## src/rtl/branch_resolve_pkg.sv

```systemverilog
// Shared constants for branch resolution: funct3 codes,
// FSM states and flush counter sizing.
package branch_resolve_pkg;

  localparam logic [2:0] F3_BEQ  = 3'b000;
  localparam logic [2:0] F3_BNE  = 3'b001;
  localparam logic [2:0] F3_BLT  = 3'b100;
  localparam logic [2:0] F3_BGE  = 3'b101;
  localparam logic [2:0] F3_BLTU = 3'b110;
  localparam logic [2:0] F3_BGEU = 3'b111;

  typedef enum logic [1:0] {
    S_IDLE,
    S_REDIRECT,
    S_FLUSH
  } state_e;

  function automatic int flush_cw(input int n);
    return (n < 1) ? 1 : $clog2(n + 1);
  endfunction

endpackage

```

## src/rtl/branch_resolve_cond.sv

```systemverilog
// Combinational branch condition: funct3 + comparator flags
// to taken / illegal.
module branch_cond
  import branch_resolve_pkg::*;
(
  input  logic [2:0] funct3,
  input  logic       is_jump,
  input  logic       br_eq,
  input  logic       br_lt,
  input  logic       br_ltu,
  output logic       taken,
  output logic       illegal
);

  logic cond;
  logic bad;

  always_comb begin
    cond = 1'b0;
    bad  = 1'b0;
    unique case (funct3)
      F3_BEQ:  cond = br_eq;
      F3_BNE:  cond = !br_eq;
      F3_BLT:  cond = br_lt;
      F3_BGE:  cond = !br_lt;
      F3_BLTU: cond = br_ltu;
      F3_BGEU: cond = !br_ltu;
      default: bad  = 1'b1;
    endcase
  end

  assign taken   = is_jump | cond;
  assign illegal = !is_jump & bad;

endmodule

```

## src/rtl/branch_resolve.sv

```systemverilog
// Branch resolve: redirect handshake to fetch, then flush.
// Optional statistics counters under BRANCH_STATS_EN.
module branch_resolve
  import branch_resolve_pkg::*;
#(
  parameter int XLEN         = 32,
  parameter int FLUSH_CYCLES = 2,
  parameter int CNT_W        = 16
) (
  input  logic             clock,
  input  logic             reset,
  input  logic             io_in_valid,
  output logic             io_in_ready,
  input  logic [2:0]       io_funct3,
  input  logic             io_is_jump,
  input  logic             io_br_eq,
  input  logic             io_br_lt,
  input  logic             io_br_ltu,
  input  logic [XLEN-1:0]  io_target,
  output logic             io_redir_valid,
  input  logic             io_redir_ready,
  output logic [XLEN-1:0]  io_redir_pc,
  output logic             io_flush,
  output logic             io_misalign,
  output logic             io_illegal,
  output logic [CNT_W-1:0] io_taken_cnt,
  output logic [CNT_W-1:0] io_nottaken_cnt
);

  localparam int FCW = flush_cw(FLUSH_CYCLES);
  localparam logic [FCW-1:0] FLOAD = FCW'(FLUSH_CYCLES);

  state_e          state_q, state_d;
  logic [XLEN-1:0] pc_q, pc_d;
  logic [FCW-1:0]  fcnt_q, fcnt_d;
  logic            misalign_q, misalign_d;
  logic            illegal_q, illegal_d;

  logic taken;
  logic illegal;
  logic accept;
  logic aligned;

  branch_cond u_cond (
    .funct3  (io_funct3),
    .is_jump (io_is_jump),
    .br_eq   (io_br_eq),
    .br_lt   (io_br_lt),
    .br_ltu  (io_br_ltu),
    .taken   (taken),
    .illegal (illegal)
  );

  assign io_in_ready = (state_q == S_IDLE);
  assign accept      = io_in_valid & io_in_ready;
  assign aligned     = (io_target[1:0] == 2'b00);

  always_comb begin
    state_d    = state_q;
    pc_d       = pc_q;
    fcnt_d     = fcnt_q;
    misalign_d = 1'b0;
    illegal_d  = 1'b0;
    unique case (state_q)
      S_IDLE: begin
        if (accept) begin
          illegal_d = illegal;
          if (taken && aligned) begin
            pc_d    = io_target;
            state_d = S_REDIRECT;
          end else if (taken) begin
            misalign_d = 1'b1;
          end
        end
      end
      S_REDIRECT: begin
        if (io_redir_ready) begin
          if (FLUSH_CYCLES == 0) begin
            state_d = S_IDLE;
          end else begin
            state_d = S_FLUSH;
            fcnt_d  = FLOAD;
          end
        end
      end
      S_FLUSH: begin
        if (fcnt_q <= FCW'(1)) state_d = S_IDLE;
        else fcnt_d = fcnt_q - 1'b1;
      end
      default: state_d = S_IDLE;
    endcase
  end

  always_ff @(posedge clock or negedge reset) begin
    if (!reset) begin
      state_q    <= S_IDLE;
      pc_q       <= '0;
      fcnt_q     <= '0;
      misalign_q <= 1'b0;
      illegal_q  <= 1'b0;
    end else begin
      state_q    <= state_d;
      pc_q       <= pc_d;
      fcnt_q     <= fcnt_d;
      misalign_q <= misalign_d;
      illegal_q  <= illegal_d;
    end
  end

  assign io_redir_valid = (state_q == S_REDIRECT);
  assign io_redir_pc    = pc_q;
  // Flush also covers the handshake cycle itself
  assign io_flush    = (state_q == S_FLUSH)
                     | (io_redir_valid & io_redir_ready);
  assign io_misalign = misalign_q;
  assign io_illegal  = illegal_q;

`ifdef BRANCH_STATS_EN
  logic [CNT_W-1:0] tcnt_q, tcnt_d;
  logic [CNT_W-1:0] ncnt_q, ncnt_d;

  always_comb begin
    tcnt_d = tcnt_q;
    ncnt_d = ncnt_q;
    if (accept && taken && aligned && tcnt_q != '1)
      tcnt_d = tcnt_q + 1'b1;
    if (accept && !taken && !illegal && ncnt_q != '1)
      ncnt_d = ncnt_q + 1'b1;
  end

  always_ff @(posedge clock or negedge reset) begin
    if (!reset) begin
      tcnt_q <= '0;
      ncnt_q <= '0;
    end else begin
      tcnt_q <= tcnt_d;
      ncnt_q <= ncnt_d;
    end
  end

  assign io_taken_cnt    = tcnt_q;
  assign io_nottaken_cnt = ncnt_q;
`else
  assign io_taken_cnt    = '0;
  assign io_nottaken_cnt = '0;
`endif

endmodule

```

## config.mk

```make
export PLATFORM = asap7
export DESIGN_NAME = branch_resolve
export DESIGN_NICKNAME = d
export VERILOG_FILES = /design/src/rtl/branch_resolve_pkg.sv /design/src/rtl/branch_resolve_cond.sv /design/src/rtl/branch_resolve.sv
export SDC_FILE = /design/constraint.sdc
export NUM_CORES = 1
export LEC_CHECK = 0
export BUFFER_PORTS_ARGS = -buffer_cell BUFx4_ASAP7_75t_R
export CAP_MARGIN = 20
export CORE_AREA = 2.5 2.5 10.5 10.7
export CORNER = TC
export DETAILED_ROUTE_END_ITERATION = 8
export DIE_AREA = 0 0 13 13.2
export PLACE_DENSITY = 0.84
export RECOVER_POWER = 50
export SLEW_MARGIN = 20
export SYNTH_ARGS = -nofsm -noshare
export SYNTH_HDL_FRONTEND = slang
export SYNTH_SLANG_ARGS = --single-unit
```

## constraint.sdc

```tcl
# times in ps, capacitances in fF
create_clock -name clock -period 320 [get_ports clock]
set_clock_uncertainty 20 [all_clocks]
set_input_delay 32 -clock clock [delete_from_list [all_inputs] [get_ports clock]]
set_output_delay 32 -clock clock [all_outputs]
set_load 2 [all_outputs]
```

; Word-level counts from Yosys, hierarchy flattened
; Cells that the tools add are included.
[totals]
register_bits = 38
out_inout_bits = 69
[classes]
addsub = 1
order_cmp = 1
n_eq_ne = 12
mux = 15
n_bitwise = 5
n_reduce_logical = 13
[ops]
columns = operator, n
row1 = "3-bit == test, second input constant", 4
row2 = 2-bit 2-to-1 mux, 5
row3 = 1-bit 2-to-1 mux, 7
row4 = "2-bit by 1-bit != test with 1-bit output, second input constant", 3
row5 = 1-bit case mux with 6 select lines, 1
row6 = 2-bit case mux with 3 select lines, 1
row7 = 3-bit AND reduction, 2
row8 = 6-bit OR reduction, 1
row9 = 1-bit zero test, 4
row10 = 2-bit zero test, 2
row11 = "2-bit != test, second input constant", 2
row12 = 2-bit case mux with 2 select lines, 1
row13 = 4-bit AND reduction, 1
row14 = 1-bit bitwise AND, 3
row15 = "3-bit by 1-bit == test with 1-bit output, second input constant", 1
row16 = 3-bit zero test, 1
row17 = "2-bit by 1-bit == test with 1-bit output, second input constant", 1
row18 = "2-bit == test, second input constant", 1
row19 = "2-bit by 1-bit less-or-equal comparator with 1-bit output, second input constant", 1
row20 = 1-bit bitwise OR, 2
row21 = 2-bit nonzero test, 1
row22 = "2-bit by 1-bit subtractor with 2-bit output, second input constant", 1
row23 = 1-bit logical AND, 1

; Logic depth before layout (Yosys ltp)
; Gate-level depths: netlist of the first run.
[logic_depth]
word_depth = 7
depth_mapped = 6
mapped_depth_nobuf = 5

; By module
; From an unflattened synthesis of the first run, not the netlist that was laid out.
[hier_totals]
cells_unflattened = 216
area_unflattened_um2 = 28.723
[modules_own_cells]
columns = module, n_inst, cells_per_inst, area_per_inst_um2
row1 = branch_resolve, 1, 203, 27.658
row2 = branch_cond, 1, 13, 1.064

; Least setup slack after synthesis of the first run
; OpenSTA, ideal clock, no wires.
[synth_timing]
path_type = register to register
start = reg state_q[1]
end = reg pc_q[10] (netlist: io_redir_pc[10])
setup_ps = 18.9
arrival_ps = 216.1
setup_slack_ps = 65.1
path_stages_with_launch = 6
n_path_buf = 1
cell_sequence = DFFASRHQNx1 -> AND3x1 -> NAND2x1 -> AO31x2 -> BUFx8 -> AO22x2
[synth_via]
elab_chain_len = 3
[synth_lines]
columns = element, line
row1 = start: declaration, branch_resolve.sv:33  ; state_e state_q, state_d;
row2 = start signal: assignment, branch_resolve.sv:102  ; state_q <= state_d;
row3 = 2-bit zero test (*), "branch_resolve.sv:54, branch_resolve.sv:64"
row4 = 1-bit bitwise AND, branch_resolve.sv:55  ; assign accept = io_in_valid & io_in_ready;
row5 = 3-bit AND reduction (no source line) (*), n/a
row6 = end signal: assignment, branch_resolve.sv:103  ; pc_q <= pc_d;
row7 = end: declaration, branch_resolve.sv:34  ; logic [XLEN-1:0] pc_q, pc_d;
; Mark *: on every way between the ends. The rest lies on a longest branch, timed or not.
; A chain may end at the register's enable or synchronous reset.

; Worst setup path after layout of the first run
[layout_timing]
start = reg state_q[1]
end = reg pc_q[27] (netlist: io_redir_pc[27])
; Same word-level chain as after synthesis.

==> key figures, run 1 <==
Pwr
  – Leak: 28.15 nW
  – P_int: 0.3803 mW
  – Reg power frac: 38.9%
  – Net switching power: 0.1919 mW
  – Worst VDD drop: 2.974 mV
  – Switching part of the total: 33.54%
  – Power Density: 14050 nW/µm²
  – Logic pwr share: 49.1%
  – Clock network power share: 11.9%

Placement
  – Post-DP HPWL: 631.5 µm
  – IO buf count: 79
  – Dpl cells: 380
  – Placed Area: 39.02 µm²
  – RePlAce Congestion: 0.5064

Detailed routing
  – Highest routed layer: M5
  – Vias: 2253
  – Drt wl/cell: 1.975 µm
  – Wire length on M2: 225 µm
  – Routed vias/inst: 5.604
  – M3 routed WL: 350 µm
  – Detail Route Antenna Nets: 0
  – M4 WL: 137 µm
  – DR pass1 iterations: 3
  – Total Wirelength: 794 µm
  – DR iter-0 viols: 66
  – DRC viols: 0

Setup path
  – R2R cell count: 4
  – CP Class: flip-flop to flip-flop
  – Worst EP arrival: 305 ps
  – Crit. End Element: flip-flop
  – Required time of the critical path: 333 ps
  – CP Launch Type: flip-flop
  – CP Max Fanout: 32

Final layout
  – Ant diodes: 0
  – Post-Layout Cell Count: 402
  – Layout cell share with drive strength beyond 1: 41.28%
  – Synth-to-Final Area Change: 36.71%
  – Post-layout nets: 388
  – Commonest non-fill, non-tap cells in the layout: 79 x BUFx4, 43 x INVx1, 38 x DFFASRHQNx1, 38 x TIEHIx1, 32 x TIELOx1
  – Design area: 40.72 µm²
  – Most common cell after layout, fill and taps aside: BUFx4

GRT
  – Vias in the first global route: 2240
  – First-pass GRT wire length: 1204 µm
  – GRT Util Overall: 5.566%
  – Grt ovf: 0
  – Largest net degree at the start of global routing: 39

Floorplanning
  – Chip width: 13 µm
  – Total die area: 171.6 µm²
  – Row count: 29
  – Core Region: 62.15 µm²
  – Die H: 13.20 µm
  – Initial Utilization: 47.92%
  – IO Count: 112

Clock network
  – Setup Fix Bufs, Post-CTS: 0
  – Sinks on Clock Net: 38
  – CTS H-Tree Depth: 2
  – Worst-path clk slew: 30 ps
  – CTS tree: built
  – Clock Latency Late Sink: 50 ps
  – Root buffer cell: BUFx2
  – Max Buffers Root-to-Sink: 2
  – Inserted Clock Buffers: 5

Logic synthesis
  – Mapped Area: 29.79 µm²
  – Largest area contributor in the netlist: DFFASRHQNx1
  – Area contributors post-synth: DFFASRHQNx1 48%, BUFx2 9.3%, AO32x1 8.6%, AND2x2 7.3%, INVx1 6.3%
  – Cell variety after synth: 24
  – Synthesized area per cell: 0.1373 µm²
  – Area share of the largest cell type after synthesis: 48.36%
  – Seq/Total Area, Yosys: 48.36%
  – Ys Warns: 1
  – Post-Synthesis Cells: 217
  – Seq cells post-synth: 38

Timing
  – Final period util: 91.17%
  – Final hold violation count: 0
  – Unrepaired setup endpoints after global routing: no
  – Actual slew at the worst max-slew pin: 167.5 ps
  – Hold Slack: 4.934 ps
  – Setup_tns: 0 ps
  – Max-slew violations: 0
  – Final setup fails: 0
  – F_max: 3.428 GHz
  – Slew HR: 47.66%
  – Final min period: 291.8 ps

Run status
  – Status: finished clean

Min path
  – Hold Crit Depth: 4
  – Worst hold path class: primary input to flip-flop

Flow run
  – Max-cap viol count: 0
[timing repair]
action,4_1_cts,5_1_grt
endpoints found under the hold margin,49,1
hold buffers,15,1
gates resized for setup,0,0
[power by group through the flow]
stage	registers, mW	logic [mW]	clock network [mW]
after floorplan	0.224	0.166	0
after global placement	0.226	0.279	0
after detailed placement	0.228	0.281	0
after CTS	0.223	0.286	0.0690
after global routing	0.225	0.298	0.0730
final	0.223	0.281	0.0683
[registers in the layout, indices dropped and copies added (netlist names)]
signal / flops
io_misalign: 1
io_redir_pc: 32
fcnt_q: 2
state_q: 2
io_illegal: 1
[layer usage]
| layer | vias up | global-route usage (%) |
|---|---|---|
| M5 | 0 | 3.290 |
| M6 | 0 | 0 |
| M7 | - | 0 |
| M2 | 1146 | 9.519 |
| M4 | 69 | 4.721 |
| M3 | 180 | 10.15 |
| M1 | 858 | - |
[layout make-up]
cell class / instances / area [µm²]
clock buffer: 6 / 0.5395
fill: 354 / 21.43
inverter: 43 / 1.881
multi-input combinational: 90 / 9.739
sequential: 38 / 14.41
tap: 58 / 1.691
tie: 70 / 3.062
timing repair buffer: 97 / 9.404
[final timing paths]
| path | slack, ps | from | end |
|---|---|---|---|
| worst max register to register | 28 | state_q[1] | io_redir_pc[27] |
| worst min register to register | 37 | io_redir_pc[14] | io_redir_pc[14] |
| min in group asynchronous | 22 | reset | io_redir_pc[10] |
| worst max-delay path | 28 | state_q[1] | io_redir_pc[27] |
| max in group asynchronous | 218 | reset | io_illegal |
| worst min-delay path | 5 | io_redir_ready | state_q[0] |
[cells in the mapped netlist (all sizes together)]
master     number
INV            43
AO22            7
OR3             1
AO32           22
AND3           14
NAND2           2
TIEHI           1
AOI221          1
AND2           25
OA21            3
NAND3           2
XOR2            1
TIELO           1
AO31            1
DFFASRHQN      38
OR2             1
NOR2            3
BUF            44
AO21            4
OA211           1
AOI22           2
[metrics by stage]
step | utilization [%] | setup slack, ps | power (mW)
final | 65.52 | 28.25 | 0.5722
after global routing | 65.52 | 17.69 | 0.5961
after detailed placement | 62.77 | 31.40 | 0.5088
after CTS | 65.40 | 28.58 | 0.5777
after global placement | 62.77 | 36.59 | 0.5049
after floorplan | - | 65.06 | 0.3899
[cell families (layout without fill, tap and decap cells)]
family | after synthesis | after routing | share of synthesized area, %
buffers and inverters | 87 | 146 | 18.65
XOR/XNOR | 1 | 1 | 0.5874
flip-flops | 38 | 38 | 48.36
AND/OR/NAND/NOR | 48 | 48 | 15.03
AO/OA/AOI/OAI | 41 | 41 | 17.08
other | 2 | 70 | 0.2937
[worst max-delay path: stages (launching register included)]
cell         delay (ps)
DFFASRHQNx1          85
AND3x1               31
NAND2x1              17
AO31x2               65
AO32x1               46
Power figures use the tool's default switching activity.
==> run 2, diff against run 1 <==
ABC_AREA = 1   (was unset)
ABC_CLOCK_PERIOD_IN_PS = 320   (was unset)
CORE_AREA = 2.5 2.5 10.9 11.1   (was 2.5 2.5 10.5 10.7)
DIE_AREA = 0 0 13.4 13.6   (was 0 0 13 13.2)
==> run 2 against run 1 <==
  * Routed wire length up 15%
  * Critical path depth up 2
  * Global-route usage up 0.55 points
  * Synthesized cell count up 18%
  * Sequential share of layout area down 6.9 points
  * Utilization up 7.1 points
  * Maximum frequency down 2.3%
  * Critical path type unchanged
  * Largest cell class unchanged
  * Largest power group unchanged
  * Highest routed layer unchanged
==> key figures, run 2 <==
Clock network
  – Inserted Clock Buffers: 5 (unchanged)
  – Hold_buf cts: 68 (+53)
  – CTS H-Tree Depth: 2 (unchanged)
  – Resize count post-CTS: 0 (unchanged)
  – Clock Latency Late Sink: 53 ps (+3 ps)
  – Max Buffers Root-to-Sink: 2 (unchanged)
  – Setup Fix Bufs, Post-CTS: 0 (unchanged)
  – Sinks on Clock Net: 38 (unchanged)
  – Worst-path clk slew: 35 ps (+4 ps)
  – Root buffer cell: BUFx2
  – CTS tree: built

Logic synthesis
  – Ys Warns: 1 (unchanged)
  – Cell variety after synth: 19 (-21%)
  – Synthesized area per cell: 0.1337 µm² (-2.6%)
  – Area contributors post-synth: DFFASRHQNx1 42%, NAND3x1 14%, OAI21x1 11%, NAND2x1 9.7%, BUFx2 7.8%
  – Main synth FF type: DFFASRHQNx1
  – Largest area contributor in the netlist: DFFASRHQNx1
  – Mapped Area: 34.37 µm² (+15%)
  – Count leader, synth: INVx1
  – Most instantiated cells after synthesis: 48 x INVx1, 38 x DFFASRHQNx1, 38 x NAND2x1
  – Synth async-reset ratio: 100.0% (unchanged)
  – Area share of the largest cell type after synthesis: 41.92% (-6.4 points)
  – Seq/Total Area, Yosys: 41.92% (-6.4 points)
  – Post-Synthesis Cells: 257 (+18%)
  – Seq cells post-synth: 38 (unchanged)

Setup path
  – CP Launch Type: flip-flop
  – CP Max Fanout: 18 (-44%)
  – CP Class: flip-flop to flip-flop
  – Most used cell, CP: AND3x1
  – CP Cell Sequence: AND3x1 -> AND3x1 -> BUFx3 -> NAND2x1 -> OAI21x1 -> BUFx2
  – FF-to-FF End: state_q[0]
  – Crit. End Element: flip-flop
  – Worst EP arrival: 320 ps (+15 ps)
  – Required time of the critical path: 341 ps (+8 ps)
  – Worst reg-to-reg setup slack: 21 ps (-7 ps)
  – Crit path max-delay cell type: DFFASRHQNx1
  – Worst R2R Start: state_q[0]
  – Crit-path max cell delay: 76 ps (-9 ps)
  – R2R cell count: 6 (+2)

Placement
  – Dpl cells: 429 (+13%)
  – RePlAce Congestion: 0.5160 (+1.9%)
  – Placed Area: 44.41 µm² (+14%)
  – Post-DP HPWL: 689.2 µm (+9.1%)
  – IO buf count: 79 (unchanged)

Floorplanning
  – IO Count: 112 (unchanged)
  – Row count: 31 (+6.9%)
  – Die H: 13.60 µm (+3.0%)
  – Chip width: 13.40 µm (+3.1%)
  – Core Region: 69.60 µm² (+12%)
  – Initial Utilization: 49.37% (+1.4 points)
  – Total die area: 182.2 µm² (+6.2%)

Detailed routing
  – Routed vias/inst: 5.385 (-3.9%)
  – DR iter-0 viols: 15 (-77%)
  – DR pass1 iterations: 3 (unchanged)
  – DRC viols: 0 (unchanged)
  – Vias: 2741 (+22%)
  – Detail Route Antenna Nets: 0 (unchanged)
  – Total Wirelength: 912 µm (+15%)
  – Drt wl/cell: 1.792 µm (-9.3%)

Final layout
  – Layout cell share with drive strength beyond 1: 39.60% (-1.7 points)
  – Fill cell count: 348 (-1.7%)
  – Max reg flops: 32 (unchanged)
  – Commonest non-fill, non-tap cells in the layout: 79 x BUFx4, 77 x BUFx2, 47 x INVx1
  – Synth-to-Final Area Change: 47.09%
  – Post-layout nets: 489 (+26%)
  – Most common cell after layout, fill and taps aside: BUFx4
  – Design area: 50.55 µm² (+24%)
  – Post-Layout Cell Count: 509 (+27%)
  – Ant diodes: 0 (unchanged)

GRT
  – GRT Util Overall: 6.112% (+0.55 points)
  – Grt ovf: 0 (unchanged)
  – Largest net degree at the start of global routing: 39 (unchanged)
  – First-pass GRT wire length: 1403 µm (+17%)
  – Vias in the first global route: 2711 (+21%)

Timing
  – Actual slew at the worst max-slew pin: 176.7 ps (+9.165 ps)
  – F_max: 3.348 GHz (-2.3%)
  – Setup_tns: 0 ps (unchanged)
  – Final period util: 93.35% (+2.2 points)
  – Unrepaired setup endpoints after global routing: no
  – Final hold violation count: 0 (unchanged)
  – Final setup fails: 0 (unchanged)
  – Max-slew violations: 0 (unchanged)
  – Final min period: 298.7 ps (+6.952 ps)
  – Slew HR: 44.80% (-2.9 points)

Min path
  – Min-Delay Startpoint: io_funct3[2]
  – Worst hold path class: primary input to flip-flop
  – Hold EP: io_illegal
  – Hold Crit Depth: 4 (unchanged)

Pwr
  – Leak: 35.00 nW (+24%)
  – Power Density: 10690 nW/µm² (-24%)
  – Total power: 0.5404 mW (-5.6%)
  – Worst VDD drop: 2.842 mV (-4.4%)

Run status
  – Status: finished clean

Flow run
  – Max-cap viol count: 0 (unchanged)
==> run 2: changes by cell type after synthesis, moves of 5 or more <==
cell     change
AND3x1      -11
AO22x2       -7
OAI21x1     +33
NAND2x1     +36
BUFx3        +5
AND2x2      -19
NAND3x1     +29
AO32x1      -22
INVx1        +5
==> run 2: per-stage QoR <==
step	hold slack (ps)	util (%)	setup WS (ps)
after floorplan	-9.163	-	60.63
after global placement	32.08	63.80	47.86
after detailed placement	32.22	63.80	43.35
after CTS	0.3814	72.20	26.58
after global routing	0.1446	72.62	11.98
final	3.731	72.62	21.30
==> run 2: logic make-up (layout without fill, tap and decap cells) <==
logic type,after synthesis,count (layout),share of synthesized area (%)
XOR/XNOR,1,1,0.4667
AO/OA/AOI/OAI,38,38,12.77
AND/OR/NAND/NOR,85,85,28.09
other,2,70,0.2546
flip-flops,38,38,41.92
buffers and inverters,93,215,16.50
==> run 2: how the worst max path moves through the flow <==
stage,start,endpoint,cells after the start
3_5_place_dp,state_q[0],state_q[0],5
2_1_floorplan,state_q[0],io_redir_pc[10],6
6_report,state_q[0],state_q[0],6
4_1_cts,state_q[0],state_q[0],6
5_1_grt,state_q[0],state_q[0],6
3_3_place_gp,state_q[0],state_q[0],5
==> run 2: final cells by class <==
cell class	count	area, µm²	share of cell area, %
Inverter	48	2.114	4.182
Timing Repair Buffer	159	14.07	27.83
Tie cell	70	3.062	6.057
Multi-Input combinational cell	124	14.20	28.09
Clock buffer	8	0.8894	1.759
Tap cell	62	1.808	3.577
Sequential cell	38	14.41	28.50
==> run 2: report_power, final <==
part | leakage [nW] | switching (mW) | total [mW] | internal (mW)
logic | 27.7 | 0.138 | 0.263 | 0.125
registers | 6.23 | 0.0126 | 0.184 | 0.172
clock network | 1.06 | 0.0460 | 0.0932 | 0.0472
total | 35.0 | 0.197 | 0.540 | 0.343
==> run 2: worst max-delay path, delay by kind of cell, from the launching register on <==
family | cells | cell delay (ps)
flip-flops | 1 | 76
AND/OR/NAND/NOR | 3 | 100
AO/OA/AOI/OAI | 1 | 12
buffers and inverters | 2 | 71
==> run 2: layer usage <==
metal  vias to the layer above  routed length, µm  global-route usage [%]
M1                        1057                  -                       -
M2                        1419                283                   10.55
M3                         191                422                   12.51
M4                          74                111                   3.855
M5                           0                 94                   3.019
M6                           0                  0                       0
M7                           -                  0                       0
==> run 3, diff against run 2 <==
CORE_AREA = 1.5 1.5 9.9 10.1   (was 2.5 2.5 10.9 11.1)
DIE_AREA = 0 0 11.4 11.6   (was 0 0 13.4 13.6)
GPL_TIMING_DRIVEN = 0   (was unset)
==> run 3 against run 2 <==
  * Global-route usage up 1.3 points
  * Power down 3.6%
  * Critical path depth unchanged
  * Worst setup slack better by 15 ps
  * Utilization up 2.9 points
  * Critical endpoint is now io_redir_pc[27]
  * Largest cell class is now non-clock buffers
  * Die area down 27%
  * Maximum frequency up 5.4%
  * First-iteration DRC count rose to 3.3 times the previous value
  * Final cell count up 6.9%
==> key figures, run 3 (same netlist as run 2, synthesis figures left out) <==
Run status
  – Status: finished clean

Timing
  – Final period util: 88.60% (-4.7 points)
  – F_max: 3.527 GHz (+5.4%)
  – Max-slew violations: 0 (unchanged)
  – Final hold violation count: 0 (unchanged)
  – Final setup fails: 0 (unchanged)
  – Slew HR: 45.21% (+0.41 points)
  – Setup_tns: 0 ps (unchanged)
  – Final min period: 283.5 ps (-15.19 ps)
  – Actual slew at the worst max-slew pin: 175.3 ps (-1.327 ps)
  – Unrepaired setup endpoints after global routing: no
  – Hold Slack: 2.617 ps (-1.115 ps)

Final layout
  – Synth-to-Final Area Change: 53.92%
  – Final core occ: 75.50% (+2.9 points)
  – Ant diodes: 0 (unchanged)
  – Commonest non-fill, non-tap cells in the layout: 115 x BUFx2, 79 x BUFx4, 48 x INVx1
  – Layout cell share with drive strength beyond 1: 43.78% (+4.2 points)
  – Post-layout nets: 525 (+7.4%)
  – Most common cell after layout, fill and taps aside: BUFx2
  – Max reg flops: 32 (unchanged)

Floorplanning
  – Chip width: 11.40 µm (-15%)
  – Total die area: 132.2 µm² (-27%)
  – Initial Utilization: 49.05% (-0.32 points)
  – Core Region: 70.06 µm² (+0.65%)
  – Die H: 11.60 µm (-15%)
  – Row count: 31 (unchanged)
  – IO Count: 112 (unchanged)

Clock network
  – Resize count post-CTS: 0 (unchanged)
  – CTS tree: built
  – Inserted Clock Buffers: 5 (unchanged)
  – Sinks on Clock Net: 38 (unchanged)
  – Clock Latency Late Sink: 52 ps (about the same)
  – Max Buffers Root-to-Sink: 2 (unchanged)
  – Worst-path clk slew: 33 ps (-2 ps)
  – CTS H-Tree Depth: 2 (unchanged)
  – Root buffer cell: BUFx2

GRT
  – Grt ovf: 0 (unchanged)
  – GRT Util Overall: 7.389% (+1.3 points)
  – Vias in the first global route: 2792 (+3.0%)
  – First-pass GRT wire length: 1296 µm (-7.6%)
  – Largest net degree at the start of global routing: 39 (unchanged)

Detailed routing
  – Vias: 2849 (+3.9%)
  – Drt wl/cell: 1.522 µm (-15%)
  – DR pass1 iterations: 3 (unchanged)
  – DRC viols: 0 (unchanged)
  – DR iter-0 viols: 50 (+35)
  – Routed vias/inst: 5.237 (-2.7%)
  – Total Wirelength: 828 µm (-9.2%)
  – Detail Route Antenna Nets: 0 (unchanged)

Min path
  – Worst hold path class: primary input to flip-flop

Flow run
  – Max-cap viol count: 0 (unchanged)

Setup path
  – CP Max Fanout: 10 (-8)
  – CP Launch Type: flip-flop
  – Required time of the critical path: 335 ps (-6 ps)
  – Crit. End Element: flip-flop
  – Worst EP arrival: 299 ps (-21 ps)
  – CP Class: flip-flop to flip-flop

Placement
  – Post-DP HPWL: 597.3 µm (-13%)
  – RePlAce Congestion: 0.5455 (+5.7%)
  – IO buf count: 79 (unchanged)

Pwr
  – Leak: 39.32 nW (+12%)
  – Power Density: 9845 nW/µm² (-7.9%)
  – Worst VDD drop: 2.392 mV (-16%)
[run 3: changes by cell type in the layout (fill, tap and decap cells not counted)]
cell / previous run / this run
INVx2: 1 / 0
BUFx6f: 1 / 3
BUFx3: 7 / 5
INVx1: 47 / 48
BUFx8: 3 / 0
BUFx2: 77 / 115
[run 3: what timing repair did]
item,in CTS,in global routing
endpoints found under the setup margin,0,0
hold endpoints to repair,71,22
setup buffers,0,0
hold buffers,49,22
[run 3: area by class of cell]
cell class	count	area, µm²
Multi-Input combinational cell	124	14.20
Clock buffer	7	0.5103
Timing Repair Buffer	150	13.24
Tap cell	62	1.808
Tie cell	70	3.062
Inverter	48	2.100
Buffer	45	3.572
Fill cell	332	17.16
Sequential cell	38	14.41
[run 3: path summary, 6_finish.rpt]
check                                startpoint               to  slack, ps  cells after the start
worst max-delay path                 state_q[0]  io_redir_pc[27]         36                      6
worst min-delay path              io_target[31]  io_redir_pc[31]          3                      4
worst max register to register       state_q[0]  io_redir_pc[27]         36                      6
worst min register to register  io_redir_pc[24]  io_redir_pc[24]         44                      3
max in group asynchronous                 reset       state_q[0]        216                      3
min in group asynchronous                 reset   io_redir_pc[2]         21                      3
[run 3: worst max-delay path, cell delays in order (launching register included)]
cell         delay, ps
DFFASRHQNx1         76
AND3x1              37
AND3x1              28
BUFx3               22
BUFx2               45
NAND3x1             19
NAND2x1             14
[run 3: report_power, final]
part | internal [mW] | leakage, nW | switching (mW) | total (mW)
clock | 0.0221 | 0.477 | 0.0435 | 0.0656
sequential | 0.172 | 6.23 | 0.0129 | 0.185
combinational | 0.131 | 32.6 | 0.139 | 0.271
total | 0.325 | 39.3 | 0.195 | 0.521
[run 3: per-layer routing]
layer	wire (µm)	global-route usage [%]
M7	0	0
M6	0	0
M5	53	3.055
M4	88	3.438
M3	417	15.45
M2	268	14.11
[run 3: per-stage QoR]
stage / setup slack, ps / power [mW] / instances / instance area (µm²)
3_3_place_gp: 43.74 / 0.4411 / 466 / 47.21
5_1_grt: 24.68 / 0.5421 / 544 / 52.90
3_5_place_dp: 43.48 / 0.4447 / 466 / 47.21
2_1_floorplan: 60.63 / 0.3452 / 325 / 37.34
4_1_cts: 36.88 / 0.5189 / 522 / 51.29
6_report: 36.48 / 0.5208 / 544 / 52.90
